File: config.mk
export PLATFORM = ihp-sg13g2
export DESIGN_NAME = fetch_queue
export DESIGN_NICKNAME = d
export VERILOG_FILES = /design/src/rtl/fetch_queue.sv
export SDC_FILE = /design/constraint.sdc
export NUM_CORES = 1
export LEC_CHECK = 0
export BUFFER_PORTS_ARGS = -buffer_cell sg13g2_buf_2
export CAP_MARGIN = 20
export CORE_AREA = 18 18 226 229
export CTS_BUF_LIST = sg13g2_buf_8
export CTS_CLUSTER_SIZE = 6
export DETAILED_ROUTE_END_ITERATION = 6
export DIE_AREA = 0 0 244 247
export GPL_TIMING_DRIVEN = 1
export SETUP_SLACK_MARGIN = 0.1
export SYNTH_ARGS = -nofsm -noshare
export SYNTH_HDL_FRONTEND = slang
export SYNTH_SLANG_ARGS = --single-unit
File: constraint.sdc
create_clock -name iClk -period 1.45 [get_ports iClk]
set_input_delay 0.2175 -clock iClk [delete_from_list [all_inputs] [get_ports iClk]]
set_output_delay 0.2175 -clock iClk [all_outputs]
set_load 0.02 [all_outputs]
File: src/rtl/fetch_queue.sv
// Fetch stage: owns the PC, drives the instruction-memory address, and buffers
// {pc, instruction} pairs in a small FIFO that decode drains over valid/ready.
module fetch_queue #(
  parameter logic [31:0] RESET_PC   = 32'h0000_0000,
  parameter int          DEPTH      = 2,
  parameter int          DATA_WIDTH = 32
) (
  input  logic                       iClk,
  input  logic                       iRstN,
  output logic [31:0]                oPC,
  input  logic [DATA_WIDTH-1:0]      iInstruction,
  input  logic                       iRedirect,
  input  logic [31:0]                iRedirectPC,
  output logic                       oValid,
  input  logic                       iReady,
  output logic [DATA_WIDTH-1:0]      oInstr,
  output logic [31:0]                oInstrPC,
  output logic [$clog2(DEPTH):0]     oCount
);

  localparam int PW = $clog2(DEPTH);
  localparam int CW = PW + 1;

  // Handshake: an entry transfers on a cycle where oValid && iReady, except
  // that a redirect in the same cycle wins and nothing is popped. While
  // oValid && !iReady the head (oValid, oInstr, oInstrPC) stays stable.

  logic [31:0]           pc_q;
  logic [PW-1:0]         rd_ptr_q;
  logic [PW-1:0]         wr_ptr_q;
  logic [CW-1:0]         count_q;
  logic [DATA_WIDTH-1:0] instr_mem [DEPTH];
  logic [31:0]           pc_mem    [DEPTH];

  logic pop;
  logic fetch;

  always_comb begin
    pop   = 1'b0;
    fetch = 1'b0;
    if (!iRedirect) begin
      pop   = (count_q != '0) && iReady;
      fetch = (count_q < CW'(DEPTH)) || pop;
    end
  end

  always_ff @(posedge iClk or negedge iRstN) begin
    if (!iRstN) begin
      pc_q     <= RESET_PC;
      rd_ptr_q <= '0;
      wr_ptr_q <= '0;
      count_q  <= '0;
    end else if (iRedirect) begin
      pc_q     <= {iRedirectPC[31:2], 2'b00};
      rd_ptr_q <= '0;
      wr_ptr_q <= '0;
      count_q  <= '0;
    end else begin
      if (fetch) begin
        pc_q     <= pc_q + 32'd4;
        wr_ptr_q <= wr_ptr_q + PW'(1);
      end
      if (pop) begin
        rd_ptr_q <= rd_ptr_q + PW'(1);
      end
      case ({fetch, pop})
        2'b10:   count_q <= count_q + CW'(1);
        2'b01:   count_q <= count_q - CW'(1);
        default: count_q <= count_q;
      endcase
    end
  end

  // Storage needs no reset: the head is masked to zero whenever the queue is empty.
  always_ff @(posedge iClk) begin
    if (fetch) begin
      instr_mem[wr_ptr_q] <= iInstruction;
      pc_mem[wr_ptr_q]    <= pc_q;
    end
  end

  always_comb begin
    oPC      = pc_q;
    oCount   = count_q;
    oValid   = (count_q != '0);
    oInstr   = '0;
    oInstrPC = '0;
    if (oValid) begin
      oInstr   = instr_mem[rd_ptr_q];
      oInstrPC = pc_mem[rd_ptr_q];
    end
  end

endmodule
==> results.cfg, run 1 <==
[setup_path]
crit_fanout = 8
r2r_end = oPC[30]
reg2reg_setup_slack_ns = 0.18
start_kind = flip-flop
r2r_cells = 7
worstPathRequired_ns = 1.23
critPathKind = flip-flop to output port
rr_startpoint = oPC[4]
crit_path_end_kind = output port
worstPathArrival_ns = 1.09

[synthesis]
syn_avg_cell_area_um2 = 19.7
yosysWarnings = 1
yosysUniqueCellTypes = 31
ys_seq_elements = 158
ys.flop_type = dfrbpq_1
syn_inst = 712
mappedNetlistArea_mm2 = 0.0140
ys_seq_area_share_pct = 55.2

[sta]
rsz0062_at_grt = true
fanout_violations = 1
slew-limit-headroom_pct = 90.4
fin_crit_sh_pct = 89.8
holdWs_ns = 0.0775
fin_crit_ns = 1.30
max_freq_mhz = 768
finalSetupViolCount = 0
hold_viol = 0
maxSlewViolCount = 0
worst_slew_pin_slew_ns = 0.240
fin_skew_ns = 0.00606
finalSetupTns_ns = 0

[placed_design]
gp_routability_congestion = 0.514
hpwl_mm = 22.1
place_area_mm2 = 0.0166
io_buffers = 160

[hold_path]
min_path_cells = 3
holdCritPathClass = primary input to flip-flop
hold_start = iRedirectPC[28]
min_to = oPC[28]

[power]
p_total_mw = 13.6
power_density_mw_per_mm2 = 731
power.leakage_nw = 1660
ir_worst_vdd_v = 0.00777

[clock_tree]
htreeDepth = 5
cts_hold_buf = 0
clk_latency_ns = 0.31
cts_made_buffers = 49
cts_buffer_depth = 3
path_clk_slew_ns = 0.03
clkSinkCount = 158
cts_tree = done
cts_root_buffer = buf_8

[status]
violations = max-fanout violations
status = complete, but fails checks

[floorplan]
core_mm2 = 0.0431
die_width_um = 244
die_h_um = 247
start_util_pct = 32.5
die-area_mm2 = 0.0603
io_pins = 167
tapCellCount = 0
rows = 55

[detailed_routing]
finalWirelength_mm = 28.6
viasPerCell = 5.24
drtIter0Drc = 235
ant_nets = 0
drtPass1Iterations = 4
drc_errors = 0
dr_total_vias = 5699
wire_per_inst_um = 26.3

[layout]
areaGrowthSynthToFinish_pct = 32.7
fin_nets = 1155
final_util_pct = 43.1
layout_commonest_cell = buf_2
antenna_cells = 0
final_area_mm2 = 0.0186
mostFrequentLayoutCells = buf_2, dfrbpq_1, tiehi
drive_gt1_share_pct = 28.3

[global_routing]
grt_pass1_wl_mm = 43.0
antenna_found_initial = 0
overflow = 0
grt_pass1_vias = 6233
track_usage_pct = 6.24
grt_max_degree = 17

[job]
max_cap_viol_count = 0
## logic make-up (layout without fill, tap and decap cells)
family	count (synthesis)	in the layout	share of synthesized area, %
AOI/OAI and AO/OA	93	93	6.02
xor gates and xnor gates	31	31	3.21
buffers and inverters	78	327	5.18
DFF	158	158	55.2
muxes	125	125	16.2
other	2	128	0.104
and+or+nand+nor	225	225	14.1
## through the flow
step	setup slack, ns	instances
after CTS	0.0780	1085
final	0.147	1087
after detailed placement	0.0575	1030
after floorplan	0.164	838
after global routing	0.0423	1087
after global placement	0.0776	1030
## area by class of cell
cell class,instances,area (um2)
fillers,2576,24500
flip-flops and latches,158,7750
multi-input cells,474,5720
repair buffers,269,2990
clock buffers,49,1160
tie cells,128,929
inverters,7,38.1
clock inverters,2,10.9
## per-layer routing
layer   GRT usage [%]  routed length (um)  vias to the layer above
Metal1              -                   -                     3154
Metal2           14.6               15400                     2498
Metal3           10.6               12900                       47
Metal4              0                 285                        0
Metal5              0                   0                        -
## flip-flops by register name, summed over array words and instances, names as in the netlist
| register | flops |
|---|---|
| wr_ptr_q | 1 |
| oPC | 30 |
| pc_mem | 60 |
| rd_ptr_q | 1 |
| instr_mem | 64 |
| oCount | 2 |
## how the worst max path moves through the flow
stage                     startpoint    endpoint  slack [ns]  depth (start not counted)
after floorplan               oPC[5]     oPC[30]        0.16                          8
after global placement        oPC[7]     oPC[17]        0.08                          6
after detailed placement      oPC[7]     oPC[17]        0.06                          6
after CTS                   rd_ptr_q  oInstr[28]        0.08                          6
after global routing        rd_ptr_q  oInstr[22]        0.04                          6
final                       rd_ptr_q  oInstr[21]        0.15                          6
## report_power, final
part / switching [mW] / total [mW] / internal (mW)
sequential: 0.360 / 7.45 / 7.09
combinational: 1.07 / 2.36 / 1.30
clock: 1.32 / 3.79 / 2.47
## worst max-delay path: stages (launching register included)
cell	delay [ns]
dfrbpq_2	0.20
buf_8	0.10
buf_8	0.09
buf_4	0.09
nand2b_1	0.11
a21oi_2	0.10
buf_8	0.09
## repair_timing
| action | 4_1_cts | 5_1_grt |
|---|---|---|
| endpoints found under the setup margin | 64 | 64 |
| resized for setup | 32 | 75 |
| pin swaps | 3 | 23 |
| setup buffers | 4 | 2 |
## synthesized netlist by cell type (7+ instances only)
| cell | number | area (um2) |
|---|---|---|
| buf_1 | 43 | 312 |
| buf_2 | 18 | 163 |
| o21ai_1 | 29 | 263 |
| xor2_1 | 11 | 160 |
| nand3_1 | 11 | 99.8 |
| xnor2_1 | 20 | 290 |
| mux2_1 | 123 | 2230 |
| a21oi_1 | 64 | 581 |
| nand4_1 | 8 | 87.1 |
| nor2_1 | 7 | 50.8 |
| inv_1 | 7 | 38.1 |
| nand2_1 | 101 | 733 |
| nor4_1 | 9 | 98.0 |
| dfrbpq_1 | 158 | 7740 |
| nand2b_1 | 62 | 562 |
Note: power is estimated with default switching activity, not from simulation.
==> inputs of run 2 (changes only) <==
--- a/config.mk
+++ b/config.mk
@@ -13,6 +13,7 @@
 export DETAILED_ROUTE_END_ITERATION = 6
 export DIE_AREA = 0 0 244 247
 export GPL_TIMING_DRIVEN = 1
+export MAX_ROUTING_LAYER = Metal4
 export SETUP_SLACK_MARGIN = 0.1
 export SYNTH_ARGS = -nofsm -noshare
 export SYNTH_HDL_FRONTEND = slang
==> run 2 against run 1 <==
  * Critical path type unchanged
  * Sequential share of layout area fell by 0.10 points
  * Non-clock buffer count up 3
  * Design area is 0.27% higher
  * The run still ends with max-fanout violations unresolved
  * Utilization grew 0.12 points
  * Clock skew hardly changed
  * Wire length is essentially flat
  * Via count is 0.61% higher
  * Critical path depth stayed put
==> results.cfg, run 2 (synthesis gave the netlist of run 1 again) <==
[detailed_routing]
drc_errors = 0
wl_metal3_mm = 12.9
ant_nets = 0
drtIter0Drc = 236
wire_per_inst_um = 26.3
routed-wl-metal4_um = 158
drtPass1Iterations = 4
viasPerCell = 5.26
wl_metal2_mm = 15.6
top_layer = Metal4
dr_total_vias = 5734
finalWirelength_mm = 28.6

[clock_tree]
cts_made_buffers = 49
htreeDepth = 5
cts_buffer_depth = 3
cts_tree = done
cts_root_buffer = buf_8
clkSinkCount = 158
path_clk_slew_ns = 0.03
clk_latency_ns = 0.31

[global_routing]
grt_pass1_vias = 6272
antenna_found_initial = 0
grt_max_degree = 17
track_usage_pct = 8.59
overflow = 0
grt_pass1_wl_mm = 43.1

[sta]
hold_viol = 0
fin_crit_sh_pct = 89.1
fanout_violations = 1
worst_slew_pin_slew_ns = 0.236
rsz0062_at_grt = true
finalSetupViolCount = 0
max_freq_mhz = 774
maxSlewViolCount = 0
fin_skew_ns = 0.00608
setup_slack_ns = 0.159
finalSetupTns_ns = 0
slew-limit-headroom_pct = 90.6
fin_crit_ns = 1.29

[placed_design]
io_buffers = 160
placed_cells = 1030
gp_routability_congestion = 0.641
place_area_mm2 = 0.0166
hpwl_mm = 22.1
dp_slack_ns = 0.0575

[layout]
drive_gt1_share_pct = 29.1
antenna_cells = 0
fin_nets = 1158
mostFrequentLayoutCells = buf_2, dfrbpq_1, tiehi
final_area_mm2 = 0.0187
n_fill_cell = 2564
final_util_pct = 43.3
areaGrowthSynthToFinish_pct = 33.0
layout_commonest_cell = buf_2
layout.cells.non_filler = 1090
largest_reg_flops = 64
regMostFlops = instr_mem

[floorplan]
core_mm2 = 0.0431
die_width_um = 244
rows = 55
tapCellCount = 0
start_util_pct = 32.5
die_h_um = 247
die-area_mm2 = 0.0603
io_pins = 167

[setup_path]
crit_chain = buf_8, buf_8, buf_8, nand2b_1, a21oi_2, buf_8
critPathKind = flip-flop to output port
slowest_delay_ns = 0.20
r2r_cells = 7
cp_common_cell = buf_8
slowest_stage = dfrbpq_2
crit_cells = 6
crit_path_end_kind = output port
crit_fanout = 8
path_buf_inv = 4
worstPathRequired_ns = 1.23
worstPathArrival_ns = 1.07
start_kind = flip-flop
crit_family = buffers and inverters

[status]
status = complete, but fails checks
violations = max-fanout violations

[power]
power.leakage_nw = 1660
power_density_mw_per_mm2 = 729
ir_worst_vdd_v = 0.00684

[hold_path]
holdCritPathClass = primary input to flip-flop
min_path_cells = 3

[job]
max_cap_viol_count = 0
-- run 2: final cells by class --
cell class,instances,area (um2),share of cell area (%)
multi-input cells,474,5740,30.8
flip-flops and latches,158,7750,41.6
clock buffers,49,1160,6.20
tie cells,128,929,4.98
repair buffers,272,3020,16.2
inverters,7,38.1,0.204
clock inverters,2,10.9,0.0584
-- run 2: path summary, 6_finish.rpt --
| kind | startpoint | end | slack, ns |
|---|---|---|---|
| setup / recovery | rd_ptr_q | oInstr[22] | 0.16 |
| hold / removal | iRedirectPC[8] | oPC[8] | 0.08 |
| setup reg to reg | oPC[4] | oPC[22] | 0.18 |
| hold reg to reg | pc_mem[1][27] | pc_mem[1][27] | 0.31 |
| max in group asynchronous | iRstN | oPC[21] | 1.00 |
| min in group asynchronous | iRstN | oPC[12] | 0.29 |
-- run 2: through the flow --
step | hold WS, ns | total power, mW
finish | 0.0790 | 13.6
global route | 0.0508 | 14.2
CTS | 0.0529 | 13.5
detailed placement | 0.310 | 9.57
global placement | 0.308 | 9.52
floorplan | 0.299 | 8.77
-- run 2: layer usage --
| layer | up-vias | GRT usage, % |
|---|---|---|
| Metal3 | 43 | 10.7 |
| Metal5 | - | - |
| Metal2 | 2526 | 14.6 |
| Metal4 | 0 | 0 |
| Metal1 | 3165 | - |
-- run 2: worst min-delay path, stage by stage --
cell     delay (ns)
buf_2          0.06
nand2_1        0.04
o21ai_1        0.04
-- run 2: power by group --
group          internal [mW]  switching (mW)
Combinational           1.29            1.07
Clock                   2.47            1.31
Sequential              7.09           0.365
Total                   10.9            2.74
-- run 2: what timing repair did --
item,CTS,global route
resized for setup,32,85
endpoints found under the setup margin,64,67
pin swaps,3,22
gates cloned,0,0
setup buffers,4,5
hold buffers,0,0
